[src/rtl/multi_channel_stream_packer.sv]
// multi_channel_stream_packer: FIFO-buffers multi-channel sample sets and streams one AXI-Stream beat per channel with framed tLast (STREAM_CHANNEL_TAG_EN tags beats with the channel index)
module multi_channel_stream_packer #(
    parameter int SAMPLE_W       = 16,
    parameter int CHANNELS       = 2,
    parameter int DATA_W         = 32,
    parameter int FIFO_DEPTH     = 8,
    parameter int MAX_FRAME_LOG2 = 12
) (
    input  logic                         CLK,
    input  logic                         RST,
    input  logic [CHANNELS*SAMPLE_W-1:0] value,
    input  logic                         valueStrobe,
    input  logic [3:0]                   frameSize,
    output logic [DATA_W-1:0]            tData,
    output logic                         tValid,
    output logic                         tLast,
    input  logic                         tReady,
    output logic                         overflow,
    output logic [15:0]                  dropCount
);
    localparam int AW  = $clog2(FIFO_DEPTH);
    localparam int CHW = CHANNELS > 1 ? $clog2(CHANNELS) : 1;
    localparam int CW  = MAX_FRAME_LOG2 > 0 ? MAX_FRAME_LOG2 : 1;
    localparam int TW  = DATA_W - 3;
    localparam logic [3:0] FS_MAX = MAX_FRAME_LOG2 > 15 ? 4'd15 : 4'(MAX_FRAME_LOG2);
    localparam logic [0:0] S_IDLE = 1'b0, S_STREAM = 1'b1;

    logic [CHANNELS*SAMPLE_W-1:0] r_mem [FIFO_DEPTH];
    logic [AW:0]                  r_wp, r_rp;
    logic [0:0]                   r_state;
    logic [CHW-1:0]               r_ch;
    logic [CW-1:0]                r_cnt;
    logic [3:0]                   r_flog;
    logic [DATA_W-1:0]            r_tdata;
    logic                         r_tvalid, r_tlast, r_overflow;
    logic [15:0]                  r_drops;

    logic                         w_empty, w_full, w_push, w_drop, w_hs, w_last_ch, w_pop, w_load;
    logic [AW:0]                  w_rp_nx;
    logic [CW-1:0]                w_cnt_nx, w_mask_r, w_lmask;
    logic [CHW-1:0]               w_lc;
    logic [3:0]                   w_fs, w_lf;
    logic [CHANNELS*SAMPLE_W-1:0] w_set;
    logic [SAMPLE_W-1:0]          w_samp;
    logic [DATA_W-1:0]            w_ltdata;
    logic                         w_ltlast;

    assign w_empty   = r_wp == r_rp;
    assign w_full    = (r_wp[AW-1:0] == r_rp[AW-1:0]) && (r_wp[AW] != r_rp[AW]);
    assign w_push    = valueStrobe && !w_full;
    assign w_drop    = valueStrobe && w_full;
    assign w_hs      = r_tvalid && tReady;
    assign w_last_ch = r_ch == CHW'(CHANNELS - 1);
    assign w_pop     = w_hs && w_last_ch;
    assign w_rp_nx   = r_rp + {{AW{1'b0}}, w_pop};
    assign w_mask_r  = ~({CW{1'b1}} << r_flog);
    assign w_cnt_nx  = w_pop ? (r_cnt == w_mask_r ? '0 : r_cnt + 1'b1) : r_cnt;
    // A new beat is loaded from IDLE, for the next channel of the same set, or for the next queued set after a pop
    assign w_load    = (r_state == S_IDLE && !w_empty) || (w_hs && !w_last_ch) || (w_pop && w_rp_nx != r_wp);
    assign w_lc      = (w_hs && !w_last_ch) ? r_ch + 1'b1 : '0;
    assign w_fs      = frameSize > FS_MAX ? FS_MAX : frameSize;
    // Frame length is taken from frameSize only when the beat being loaded opens a frame
    assign w_lf      = (w_lc == '0 && w_cnt_nx == '0) ? w_fs : r_flog;
    assign w_lmask   = ~({CW{1'b1}} << w_lf);
    assign w_set     = r_mem[w_rp_nx[AW-1:0]];
    assign w_samp    = w_set[32'(w_lc) * SAMPLE_W +: SAMPLE_W];
    assign w_ltlast  = (w_lc == CHW'(CHANNELS - 1)) && (w_cnt_nx == w_lmask);
`ifdef STREAM_CHANNEL_TAG_EN
    assign w_ltdata  = {3'(w_lc), TW'(signed'(w_samp))};
`else
    assign w_ltdata  = DATA_W'(signed'(w_samp));
`endif

    assign tData     = r_tdata;
    assign tValid    = r_tvalid;
    assign tLast     = r_tlast;
    assign overflow  = r_overflow;
    assign dropCount = r_drops;

    // Sample-set storage; contents need no reset because the pointers define validity
    always_ff @(posedge CLK) begin
        if (w_push) r_mem[r_wp[AW-1:0]] <= value;
    end

    // Write side: push accepted sets, count and flag dropped ones
    always_ff @(posedge CLK or posedge RST) begin
        if (RST) begin
            r_wp       <= '0;
            r_overflow <= 1'b0;
            r_drops    <= '0;
        end else begin
            if (w_push) r_wp <= r_wp + 1'b1;
            if (w_drop) begin
                r_overflow <= 1'b1;
                r_drops    <= r_drops == 16'hFFFF ? r_drops : r_drops + 1'b1;
            end
        end
    end

    // Read side: output register, channel/frame counters and the IDLE/STREAM state
    always_ff @(posedge CLK or posedge RST) begin
        if (RST) begin
            r_rp     <= '0;
            r_state  <= S_IDLE;
            r_ch     <= '0;
            r_cnt    <= '0;
            r_flog   <= '0;
            r_tdata  <= '0;
            r_tvalid <= 1'b0;
            r_tlast  <= 1'b0;
        end else begin
            r_rp  <= w_rp_nx;
            r_cnt <= w_cnt_nx;
            if (w_hs) r_ch <= w_lc;
            if (w_load) begin
                r_state  <= S_STREAM;
                r_tdata  <= w_ltdata;
                r_tvalid <= 1'b1;
                r_tlast  <= w_ltlast;
                if (w_lc == '0 && w_cnt_nx == '0) r_flog <= w_fs;
            end else if (w_hs) begin
                r_state  <= S_IDLE;
                r_tvalid <= 1'b0;
                r_tlast  <= 1'b0;
            end
        end
    end
endmodule

[config.mk]
export PLATFORM = asap7
export DESIGN_NAME = multi_channel_stream_packer
export DESIGN_NICKNAME = d
export VERILOG_FILES = /design/src/rtl/multi_channel_stream_packer.sv
export SDC_FILE = /design/constraint.sdc
export NUM_CORES = 1
export LEC_CHECK = 0
export BUFFER_PORTS_ARGS = -buffer_cell BUFx3_ASAP7_75t_R
export CELL_PAD_IN_SITES_DETAIL_PLACEMENT = 1
export CELL_PAD_IN_SITES_GLOBAL_PLACEMENT = 1
export CORE_ASPECT_RATIO = 2
export CORE_MARGIN = 1.5
export CORE_UTILIZATION = 50
export CORNER = WC
export CTS_BUF_LIST = BUFx8_ASAP7_75t_R
export CTS_CLUSTER_DIAMETER = 30
export DETAILED_ROUTE_END_ITERATION = 16
export HOLD_SLACK_MARGIN = 8.0
export PLACE_DENSITY = 0.81
export SYNTH_ARGS = -nofsm -noshare
export SYNTH_HDL_FRONTEND = slang
export SYNTH_SLANG_ARGS = --single-unit
[constraint.sdc]
# times in ps, capacitances in fF
create_clock -name CLK -period 960 [get_ports CLK]
set_input_delay 48 -clock CLK [delete_from_list [all_inputs] [get_ports CLK]]
set_output_delay 48 -clock CLK [all_outputs]
set_load 3 [all_outputs]
# After elaboration in Yosys (flattened, before gate mapping)
# Memories as Yosys holds them, arrays and structs flattened.
# Cells that the tools add are included.
dict set report totals {
  word_cells 60
  latch_bits 0
  regBits 60
  mem_bits_ro 0
  output_inout_bits 51
  mem_bits_rw 256
  mem_count 1
  in_bits 40
}
dict set report op_classes {
  n_mux 10
  shift 3
  mul 0
  n_bitwise 5
  n_eq_ne 7
  order_cmp 1
  div_mod_pow 0
  reduce_logical 18
  n_addsub 5
}
# name words width rd rd_ports_with_merged_regs write_ports line
set mem_list {}
lappend mem_list {r_mem 8 32 1 0 1 28} ;# logic [CHANNELS*SAMPLE_W-1:0] r_mem [FIFO_DEPTH];
# operator n
set ops {}
lappend ops {{indexed part select 32 x 6 -> 16 bit} 1}
lappend ops {{equality test 12 bit} 2}
lappend ops {{2-to-1 mux 12 bit} 2}
lappend ops {{NOT 12 bit} 2}
lappend ops {{left shift 12 x 4 -> 12 bit, first input constant} 2}
lappend ops {{adder 16 x 1 -> 16 bit, second input constant} 1}
lappend ops {{equality test 16 bit, second input constant} 1}
lappend ops {{adder 12 x 1 -> 12 bit, second input constant} 1}
lappend ops {{zero test 12 bit} 1}
lappend ops {{logical AND 1 bit} 10}
lappend ops {{2-to-1 mux 4 bit} 2}
lappend ops {{2-to-1 mux 1 bit} 6}
lappend ops {{adder 4 x 1 -> 4 bit} 1}
lappend ops {{adder 4 x 1 -> 4 bit, second input constant} 1}
lappend ops {{equality test 4 bit} 1}
lappend ops {{greater-than comparator 4 bit, second input constant} 1}
lappend ops {{inequality test 4 bit} 1}
lappend ops {{equality test 3 bit} 1}
lappend ops {{zero test 1 bit} 3}
lappend ops {{NOT 1 bit} 3}
lappend ops {{logical OR 1 bit} 2}
lappend ops {{AND reduction 2 bit} 1}
lappend ops {{nonzero test 2 bit} 1}
lappend ops {{adder 1 bit, second input constant} 1}
lappend ops {{inequality test 1 bit} 1}

# Depth between registers and ports, before layout
# Gate-level depths: netlist of run 1.
dict set report logic_depth {
  word_depth 13
  mapped_depth 14
  ltp_nobuf 11
}

# Worst setup path after synthesis of run 1
# Ideal clock, no wire load.
dict set report synth_path {
  path_type {reg2reg}
  from {register r_cnt[3]}
  to {register r_tlast (netlist: tLast)}
  period_less_slack_ps 752.9
  arrival_time_ps 719.1
  required_ps 926.2
  path_buffers 2
  stages_incl_launch_ff 14
  setup_time_ps 33.8
  slack_ps 207.1
  path_cell_list {DFFASRHQNx1 BUFx6f OR4x1 OR5x1 XNOR2x2 AND5x1 OAI21x1 BUFx2 OR4x1 OA211x2 XNOR2x2 AND3x1 OA211x2 AO21x2}
}
dict set report synth_between {
  elab_chain_cells 11
  elab_cells_between_ends 12
  classes_between {add/sub: 1; eq/ne: 2; shift: 1; mux: 4; bitwise: 1; reduce/logical: 3}
}
# item line
set synth_lines {}
lappend synth_lines {{start, declared} 32} ;# logic [CW-1:0] r_cnt;
lappend synth_lines {{start signal, assigned} 113} ;# r_cnt <= w_cnt_nx;
lappend synth_lines {{adder 12 x 1 -> 12 bit / equality test 12 bit (equally long branches)} 57} ;# assign w_cnt_nx = w_pop ? (r_cnt == w_mask_r ? '0 : r_cnt + 1'b1) : r_cnt;
lappend synth_lines {{2-to-1 mux 12 bit} 57}
lappend synth_lines {{2-to-1 mux 12 bit *} 57}
lappend synth_lines {{zero test 12 bit} 63} ;# assign w_lf = (w_lc == '0 && w_cnt_nx == '0) ? w_fs : r_flog;
lappend synth_lines {{logical AND 1 bit} 63}
lappend synth_lines {{2-to-1 mux 4 bit} 63}
lappend synth_lines {{left shift 12 x 4 -> 12 bit} 64} ;# assign w_lmask = ~({CW{1'b1}} << w_lf);
lappend synth_lines {{NOT 12 bit} 64}
lappend synth_lines {{equality test 12 bit *} 67} ;# assign w_ltlast = (w_lc == CHW'(CHANNELS - 1)) && (w_cnt_nx == w_lmask);
lappend synth_lines {{logical AND 1 bit *} 67}
lappend synth_lines {{2-to-1 mux 1 bit *} 115} ;# if (w_load) begin
lappend synth_lines {{end signal, assigned} 119} ;# r_tlast <= w_ltlast;
lappend synth_lines {{end, declared} 35} ;# logic r_tvalid, r_tlast, r_overflow;
# Mark *: on every way between the ends. The rest lies on a longest branch, timed or not.
# A chain may end at the register's enable or synchronous reset.

# Worst setup path in the final report of run 1
dict set report layout_path {
  from {register r_flog[2]}
  to {register r_tlast (netlist: tLast)}
}
dict set report layout_between {
  elab_chain_cells 13
}
# item line
set layout_lines {}
lappend layout_lines {{start, declared} 33} ;# logic [3:0] r_flog;
lappend layout_lines {{start signal, assigned} 120} ;# if (w_lc == '0 && w_cnt_nx == '0) r_flog <= w_fs;
lappend layout_lines {{left shift 12 x 4 -> 12 bit} 56} ;# assign w_mask_r = ~({CW{1'b1}} << r_flog);
lappend layout_lines {{NOT 12 bit} 56}
lappend layout_lines {{equality test 12 bit} 57}
lappend layout_lines {{2-to-1 mux 12 bit (2 in a row)} 57}
lappend layout_lines {{zero test 12 bit} 63}
lappend layout_lines {{logical AND 1 bit} 63}
lappend layout_lines {{2-to-1 mux 4 bit} 63}
lappend layout_lines {{left shift 12 x 4 -> 12 bit} 64}
lappend layout_lines {{NOT 12 bit} 64}
lappend layout_lines {{equality test 12 bit *} 67}
lappend layout_lines {{logical AND 1 bit *} 67}
lappend layout_lines {{2-to-1 mux 1 bit *} 115}
# Marked as above.

==> results.cfg, run 1 <==
[cells_and_area]
drive_gt1_frac = 0.314
regArea_um2 = 97.4
multiInputGateArea_um2 = 118
layout_commonest_cell = AO21x1
final_cell_mix = AO21x1 (336), NOR2x1 (285), DFFHQNx1 (256)
layout.nets = 1952
fillers = 3168
stdcell_area_um2 = 252
area_growth_pct = 10.1
antenna_cells_inserted = 0

[timing]
max_slew.worst_pin.slew_ps = 268
final.min_clock_period_ps = 822
finalHoldViolCount = 0
slew_violations = 0
fin_skew_ps = 10.1
finalCritPeriodShare = 0.856
rsz0062_at_grt = false
holdWs_ps = 18.8
setup_viol_count_final = 0
tns_ps = 0
slew_headroom = 0.164
fmax_mhz = 1220

[min_path]
hp-start = tReady
hold_class = input port to register

[floorplanning]
chipWidth_um = 18.1
rows = 111
fp.dieArea_um2 = 603
core_um2 = 452
io_pins = 91
die_h_um = 33.3
initial_core_util = 0.507

[placed_design]
gp_congestion = 0.561
portBuffers = 90
dpl-instance-area_um2 = 238
post-dp-hpwl_um = 3540

[setup_path]
setup.worst_path.start = r_flog[2]$_DFFE_PP0P_
start_kind = register
worst_setup_path_end_kind = register
critPathMaxFanout = 17
crit_arrival_ps = 932
r2r_start = r_flog[2]$_DFFE_PP0P_
required_ps = 1070
path_class = register to register

[synth]
ys_warn_count = 1
synthFlopType = DFFHQNx1
netlist_area_um2 = 229
async_flop_share = 0.190
ys_seq_area_frac = 0.426
synth_cell_types = 42
netlist_instances = 1771
ys_ff_latch = 316
avgSynthCellArea_um2 = 0.129

[global_route]
grt_pass1_wl_um = 8210
grt_max_degree = 92
grtUsageTotal = 0.105
grt_pass1_vias = 15500
grt-ovfl-total = 0

[detailed_routing]
wl_per_cell_um = 2.47
via_per_inst = 7.30
routed_wl_um = 5330
detail_route.iter0.violations = 288
post-route-drc-count = 0
vias = 15800
first_pass_iters = 4
drtAntennaViolNets = 0

[pwr]
switchingPower_mw = 0.673
finalPower_mw = 1.95
internal_power_mw = 1.28
netSwitchingFraction = 0.344
ir_worst_vdd_v = 0.00348
seqPwrFrac = 0.353
powerDensity_nw_per_um2 = 7750
comb_power_share = 0.525
clkPwrFrac = 0.122
p_leak_nw = 2760

[clocking]
cts_tree = built
cts.root.buffer_cell = BUFx8
cts_setup_buffers = 0
clkTransAtPathRegs_ps = 22
ctsResizeCount = 0
worstSkewPairLatency_ps = 119
numCtsBuffers = 36
htreeDepth = 2
cts.path.max_buffers = 3
clkSinkCount = 316

[outcome]
status = completed

[job]
cap_violations = 0
-- metal layers --
metal | part of all wire | GRT usage | wire length (µm)
M7 | 0 | 0 | 0
M6 | 0 | 0 | 0
M5 | 0.044 | 0.0334 | 236
M4 | 0.063 | 0.0155 | 333
M3 | 0.56 | 0.248 | 2960
M2 | 0.34 | 0.209 | 1800
-- cells by family (layout without fill, tap and decap cells) --
family	after synthesis	count (layout)	share of synthesized area
AOI/OAI and AO/OA	480	480	0.205
xor gates and xnor gates	43	43	0.0302
buffers and inverters	214	321	0.0606
DFF	316	316	0.426
other	1	60	0.000191
and+or+nand+nor	717	717	0.278
-- timing repair --
item                                    4_1_cts  5_1_grt
endpoints found under the setup margin        0        0
hold buffers                                 69        0
endpoints found under the hold margin       286        0
-- final cells by class --
class                      count  area share
multi-input combinational   1240       0.467
sequential                   316       0.387
timing repair buffer         188      0.0622
clock buffer                  47      0.0326
tap                          222      0.0257
inverter                      70      0.0125
tie                           60      0.0104
clock inverter                16     0.00341
-- stage by stage --
stage               setup WS [ps]  cells  utilization
floorplan                     207   1830            -
global placement              161   2027        0.527
detailed placement            149   2027        0.527
CTS                           147   2159        0.558
global route                  121   2159        0.558
finish                        138   2159        0.558
-- synth_stat cells (2+ instances only) --
| cell | count | area [µm²] |
|---|---|---|
| AO21x1 | 336 | 29.4 |
| NOR2x1 | 285 | 24.9 |
| DFFHQNx1 | 256 | 74.6 |
| AND2x2 | 207 | 18.1 |
| BUFx2 | 135 | 9.84 |
| OR3x1 | 120 | 10.5 |
| OA211x2 | 74 | 8.63 |
| INVx1 | 70 | 3.06 |
| DFFASRHQNx1 | 60 | 22.7 |
| AND3x1 | 39 | 3.41 |
| XNOR2x2 | 39 | 6.25 |
| NAND2x1 | 22 | 1.92 |
| AOI21x1 | 21 | 2.45 |
| OA21x2 | 16 | 1.63 |
| OR2x2 | 14 | 1.22 |
| OAI21x1 | 11 | 1.28 |
| OR4x1 | 11 | 1.12 |
| BUFx3 | 6 | 0.525 |
| AND5x1 | 5 | 0.583 |
| AO22x1 | 5 | 0.656 |
| OR5x1 | 5 | 0.583 |
| AND4x1 | 4 | 0.408 |
| AOI221x1 | 3 | 0.612 |
| AOI22x1 | 3 | 0.437 |
| BUFx6f | 3 | 0.437 |
| XOR2x2 | 3 | 0.481 |
| AO31x2 | 2 | 0.467 |
| AO32x1 | 2 | 0.233 |
-- critical path, cell delays in order (launching register included) --
cell and delay (ps):
DFFASRHQNx1 184, BUFx2 81, OR3x1 39, INVx1 15
OA211x2 51, AND5x1 41, AOI22x1 80, OA21x2 74
NOR2x2 37, OA211x2 64, OA211x2 50, OA211x2 59
AO21x2 38
-- path summary, 6_finish.rpt --
kind	slack [ps]	to	cells after the start
worst max-delay path	138	tLast$_DFFE_PP0P_	12
worst min-delay path	19	r_ch$_DFFE_PP0P_	3
worst max register to register	138	tLast$_DFFE_PP0P_	12
worst min register to register	85	tData[8]$_DFFE_PP0P_	1
max in group asynchronous	733	tData[4]$_DFFE_PP0P_	6
min in group asynchronous	36	dropCount[13]$_DFFE_PP0P_	5
-- state kept, by name, summed over array words and instances, names as in the netlist --
register,count
r_mem,256
r_rp,4
tValid,1
r_flog,4
r_ch,1
overflow,1
tLast,1
r_wp,4
dropCount,16
r_cnt,12
tData,16
-- power by group through the flow --
stage / Combinational, mW / Clock (mW) / Sequential, mW
after floorplan: 0.902 / 0 / 0.679
final: 1.02 / 0.239 / 0.689
after detailed placement: 1.02 / 0 / 0.700
after global placement: 1.01 / 0 / 0.695
after global routing: 1.07 / 0.253 / 0.699
after CTS: 1.03 / 0.242 / 0.690
No activity file was read; power rests on OpenSTA's default activity.
==> inputs of run 2 (changes only) <==
--- a/config.mk
+++ b/config.mk
@@ -5,10 +5,12 @@
 export SDC_FILE = /design/constraint.sdc
 export NUM_CORES = 1
 export LEC_CHECK = 0
+export ABC_AREA = 1
 export BUFFER_PORTS_ARGS = -buffer_cell BUFx3_ASAP7_75t_R
+export CAP_MARGIN = 25
 export CELL_PAD_IN_SITES_DETAIL_PLACEMENT = 1
 export CELL_PAD_IN_SITES_GLOBAL_PLACEMENT = 1
-export CORE_ASPECT_RATIO = 2
+export CORE_ASPECT_RATIO = 0.8
 export CORE_MARGIN = 1.5
 export CORE_UTILIZATION = 50
 export CORNER = WC
==> run 2 against run 1 <==
Routed wire length fell by 4.9%; power fell by 6.2%; setup slack got worse by 84 ps; clock power hardly changed; sequential share of layout area is 1.1 points higher; count of clock-buffer cells in the layout shrank 2; critical path type unchanged; combinational power decreased by 11%; cell count down 5.5%; die area shrank 3.0%; worst hold slack got worse by 5.1 ps; highest routed layer unchanged.
==> results.cfg, run 2 <==
[setup_path]
worst_setup_path_end_kind = register
crit_arrival_ps = 993
r2r_start = r_flog[3]$_DFFE_PP0P_
start_kind = register
path_class = register to register
critPathMaxFanout = 9
setup.worst_path.start = r_flog[3]$_DFFE_PP0P_
required_ps = 1047

[detailed_routing]
routed_wl_um = 5070
post-route-drc-count = 0
drtAntennaViolNets = 0
wl_per_cell_um = 2.48
detail_route.iter0.violations = 334
via_per_inst = 7.56
first_pass_iters = 4
vias = 15400

[timing]
tns_ps = 0
max_slew.worst_pin.slew_ps = 256
fmax_mhz = 1100
slew_violations = 0
final.min_clock_period_ps = 906
finalCritPeriodShare = 0.943
setup_viol_count_final = 0
rsz0062_at_grt = false
finalHoldViolCount = 0
slew_headroom = 0.201
fin_skew_ps = 7.27

[global_route]
grt_max_degree = 77
grt_pass1_vias = 14500
grt_pass1_wl_um = 7800
grtUsageTotal = 0.103
grt-ovfl-total = 0

[floorplanning]
fp.dieArea_um2 = 584
die_h_um = 21.9
chipWidth_um = 26.7
initial_core_util = 0.509
rows = 69
core_um2 = 440
io_pins = 91

[clocking]
htreeDepth = 2
clkSinkCount = 316
cts_setup_buffers = 0
cts.root.buffer_cell = BUFx8
cts.path.max_buffers = 3
clkTransAtPathRegs_ps = 22
cts_tree = built
ctsResizeCount = 0
worstSkewPairLatency_ps = 118
numCtsBuffers = 40

[placed_design]
gp_congestion = 0.572
post-dp-hpwl_um = 3140
dpl-instance-area_um2 = 231
portBuffers = 90

[synth]
ys_warn_count = 1
netlist.area_leader.share = 0.333
ys_ff_latch = 316
async_flop_share = 0.190
synth_most_common_cell = AO21x1
synthFlopType = DFFHQNx1
yosys.area_share.xor_xnor = 0.0309
ys_top_cells_by_count = AO21x1 (637), NOR2x1 (307), DFFHQNx1 (256), BUFx2 (127), INVx1 (80)
avgSynthCellArea_um2 = 0.130
synth-adder-area-share = 0
synth_cell_types = 33
synth-compound-area-share = 0.288
netlist_instances = 1727
yosys.area_share.simple = 0.184
synth_comb_area_leader = compound AO/OA/AOI/OAI gates
netlist_top_cells_area = DFFHQNx1 (33%), AO21x1 (25%), NOR2x1 (12%)
netlist_area_um2 = 224
ys_seq_area_frac = 0.435
yosysTopAreaCell = DFFHQNx1

[cells_and_area]
drive_gt1_frac = 0.178
area_growth_pct = 9.44
fin_util = 0.557
layout_commonest_cell = AO21x1
stdcell_area_um2 = 245
antenna_cells_inserted = 0
largest_reg_flops = 256
final_cell_mix = AO21x1 (637), NOR2x1 (307), DFFHQNx1 (256)
layout.nets = 1919

[pwr]
clkPwrFrac = 0.130
internal_power_mw = 1.17
seqPwrFrac = 0.374
switchingPower_mw = 0.655
finalPower_mw = 1.83
netSwitchingFraction = 0.358
p_leak_nw = 2630
powerDensity_nw_per_um2 = 7480
ir_worst_vdd_v = 0.00254
comb_power_share = 0.496

[min_path]
hp-start = tReady
hold_class = input port to register

[outcome]
status = completed

[job]
cap_violations = 0
[run 2: final cells by class]
cell class	instances	area (µm²)
sequential	316	97.4
fill	3099	195
multi-input combinational	1192	113
clock buffer	45	7.87
timing repair buffer	183	15.3
tap	138	4.02
tie	60	2.62
clock inverter	21	1.20
inverter	86	4.01
[run 2: what timing repair did]
action / in CTS / in global routing
hold endpoints to repair: 291 / 0
hold buffers: 69 / 0
endpoints found under the setup margin: 0 / 0
[run 2: final timing paths]
path                                                   to  slack [ps]  cells past startpoint
worst max-delay path                    tLast$_DFFE_PP0P_          54                     21
min in group asynchronous       dropCount[14]$_DFFE_PP0P_          14                      4
worst max register to register          tLast$_DFFE_PP0P_          54                     21
worst min register to register       tData[8]$_DFFE_PP0P_          82                      1
max in group asynchronous           tData[10]$_DFFE_PP0P_         759                      5
worst min-delay path                     r_ch$_DFFE_PP0P_          14                      4
[run 2: per-layer routing]
metal | wire length, µm | up-vias | share of wire | track usage
M7 | 0 | - | 0 | 0
M6 | 0 | 0 | 0 | 0
M5 | 104 | 0 | 0.021 | 0.0165
M4 | 481 | 96 | 0.095 | 0.0238
M3 | 2360 | 731 | 0.47 | 0.201
M2 | 2120 | 8608 | 0.42 | 0.258
M1 | - | 5987 | - | -
[run 2: power groups by stage]
stage	clock network, mW	registers (mW)	logic (mW)
6_report	0.239	0.685	0.909
5_1_grt	0.252	0.695	0.956
4_1_cts	0.241	0.685	0.910
3_5_place_dp	0	0.694	0.902
3_3_place_gp	0	0.692	0.893
2_1_floorplan	0	0.680	0.792
[run 2: critical path, cell delays in order (launching register included)]
cell	delay [ps]
DFFASRHQNx1	143
BUFx2	72
NAND2x2	30
NOR2x1	33
AOI21x1	26
NOR2x1	33
NOR2x1	23
NAND2x1	24
NOR2x2	26
NAND2x2	23
INVx2	22
AO21x1	91
INVx3	57
OAI21x1	39
NAND2x2	42
AOI21x1	55
NOR2x1	31
NAND2x1	23
NAND2x1	18
NOR2x1	19
NAND2x1	18
OAI21x1	19
[run 2: through the flow]
stage,setup WS (ps),hold WS [ps],cells
4_1_cts,56.0,10.4,2041
5_1_grt,19.8,9.28,2041
2_1_floorplan,226,58.1,1786
3_5_place_dp,60.5,83.4,1906
3_3_place_gp,76.5,82.3,1906
6_report,54.4,13.7,2041
[run 2: kinds of logic after synthesis]
family,count (synthesis)
other,1
and+or+nand+nor,438
xor gates and xnor gates,43
DFF,316
AOI/OAI and AO/OA,711
buffers and inverters,218
==> inputs of run 3 (changes only) <==
--- a/config.mk
+++ b/config.mk
@@ -12,13 +12,13 @@
 export CELL_PAD_IN_SITES_GLOBAL_PLACEMENT = 1
 export CORE_ASPECT_RATIO = 0.8
 export CORE_MARGIN = 1.5
-export CORE_UTILIZATION = 50
+export CORE_UTILIZATION = 51
 export CORNER = WC
 export CTS_BUF_LIST = BUFx8_ASAP7_75t_R
 export CTS_CLUSTER_DIAMETER = 30
 export DETAILED_ROUTE_END_ITERATION = 16
 export HOLD_SLACK_MARGIN = 8.0
-export PLACE_DENSITY = 0.81
+export PLACE_DENSITY = 0.82
 export SYNTH_ARGS = -nofsm -noshare
 export SYNTH_HDL_FRONTEND = slang
 export SYNTH_SLANG_ARGS = --single-unit
==> run 3 against run 2 <==
Design area fell by 0.30%; sequential cell count did not move; setup slack improved by 20 ps; maximum frequency rose by 2.2%; count of clock-buffer cells in the layout fell by 5; critical path type unchanged; largest power group unchanged.
==> results.cfg, run 3 (same netlist as run 2, synthesis figures left out) <==
[placed_design]
gp_congestion = 0.587
portBuffers = 90
post-dp-hpwl_um = 3230

[floorplanning]
initial_core_util = 0.521
die_h_um = 21.7
rows = 68
chipWidth_um = 26.4
fp.dieArea_um2 = 574
core_um2 = 429
io_pins = 91

[timing]
finalCritPeriodShare = 0.923
fmax_mhz = 1130
max_slew.worst_pin.slew_ps = 261
slew_headroom = 0.186
tns_ps = 0
slew_violations = 0
final.min_clock_period_ps = 886
rsz0062_at_grt = false
fin_skew_ps = 7.32
finalHoldViolCount = 0
setup_viol_count_final = 0

[global_route]
grtUsageTotal = 0.105
grt_pass1_vias = 14500
grt_max_degree = 86
grt-ovfl-total = 0
grt_pass1_wl_um = 7880

[clocking]
cts.path.max_buffers = 3
hold_buffers = 71
cts_setup_buffers = 0
cts_tree = built
clkSinkCount = 316
htreeDepth = 2
ctsResizeCount = 0
clkTransAtPathRegs_ps = 21
numCtsBuffers = 39
worstSkewPairLatency_ps = 117
cts.root.buffer_cell = BUFx8

[setup_path]
crit_arrival_ps = 974
path_class = register to register
cpMostUsedCell = NOR2x1
required_ps = 1048
worst_setup_path_end_kind = register
slowest_stage = DFFASRHQNx1
critPathMaxFanout = 9
r2r_slack_ps = 74
cpPeakStageDelay_ps = 168
start_kind = register
worstPathCellList = NAND2x2, NOR2x1, AOI21x1, NOR2x1, NOR2x1, NAND2x1, NOR2x2, NAND2x2, INVx2, AO21x1, INVx3, OAI21x1, NAND2x2, AOI21x1, NOR2x1, NAND2x1, NAND2x1, NOR2x1, NAND2x1, OAI21x1

[pwr]
internal_power_mw = 1.16
comb_power_share = 0.501
clkPwrFrac = 0.121
powerDensity_nw_per_um2 = 7430
ir_worst_vdd_v = 0.00244
switchingPower_mw = 0.652
netSwitchingFraction = 0.360
p_leak_nw = 2620
seqPwrFrac = 0.378

[detailed_routing]
vias = 15600
wl_m4_um = 517
via_per_inst = 7.63
first_pass_iters = 5
wl_per_cell_um = 2.51
detail_route.iter0.violations = 362
route.m3.wl_um = 2390
routed_wl_um = 5120
post-route-drc-count = 0
drtAntennaViolNets = 0
wl_m2_um = 2130

[outcome]
status = completed

[cells_and_area]
fin_util = 0.569
largest_reg_flops = 256
fillers = 3023
area_growth_pct = 9.10
layout.nets = 1923
final_cell_mix = AO21x1 (637), NOR2x1 (307), DFFHQNx1 (256)
layout_commonest_cell = AO21x1
drive_gt1_frac = 0.175
antenna_cells_inserted = 0

[min_path]
hold_class = input port to register

[job]
cap_violations = 0
run 3: layout make-up:
class	instances	area, µm²	area share
inverter	86	4.01	0.0164
tap	136	3.97	0.0162
sequential	316	97.4	0.399
clock buffer	40	7.00	0.0287
clock inverter	22	1.05	0.00430
tie	60	2.62	0.0107
timing repair buffer	188	15.6	0.0640
multi-input combinational	1192	113	0.461
run 3: through the flow:
step,worst slack [ps],hold slack (ps),instances,power [mW],instance area (µm²)
2_1_floorplan,226,58.1,1786,1.47,226
3_3_place_gp,104,80.1,1907,1.59,231
3_5_place_dp,83.2,80.6,1907,1.60,231
4_1_cts,80.5,11.9,2040,1.82,244
5_1_grt,44.1,10.3,2040,1.88,244
6_report,74.3,15.8,2040,1.81,244
run 3: worst max-delay path: cells and delay by family (launching register included):
family,cells,cell delay [ps]
compound gates,5,232
buf+inv,2,80
flops,1,168
simple gates,13,366
run 3: power groups by stage:
stage / clock, mW / sequential [mW] / combinational (mW)
floorplan: 0 / 0.680 / 0.792
global placement: 0 / 0.692 / 0.893
detailed placement: 0 / 0.694 / 0.904
CTS: 0.221 / 0.686 / 0.911
global route: 0.232 / 0.695 / 0.956
finish: 0.219 / 0.685 / 0.910
run 3: metal layers:
layer,vias to the layer above,share of wire,global-route usage
M1,5992,-,-
M2,8669,0.42,0.267
M3,813,0.47,0.205
M4,95,0.10,0.0249
M5,0,0.016,0.0142
M6,0,0,0
M7,-,0,0
run 3: final timing paths:
path,from,endpoint,cells after the start
max,r_flog[1]$_DFFE_PP0P_,tLast$_DFFE_PP0P_,20
min,tReady,r_ch$_DFFE_PP0P_,4
max reg2reg,r_flog[1]$_DFFE_PP0P_,tLast$_DFFE_PP0P_,20
min reg2reg,tData[12]$_DFFE_PP0P_,tData[12]$_DFFE_PP0P_,1
max in group asynchronous,RST,tData[8]$_DFFE_PP0P_,6
min in group asynchronous,RST,r_cnt[9]$_DFF_PP0_,5
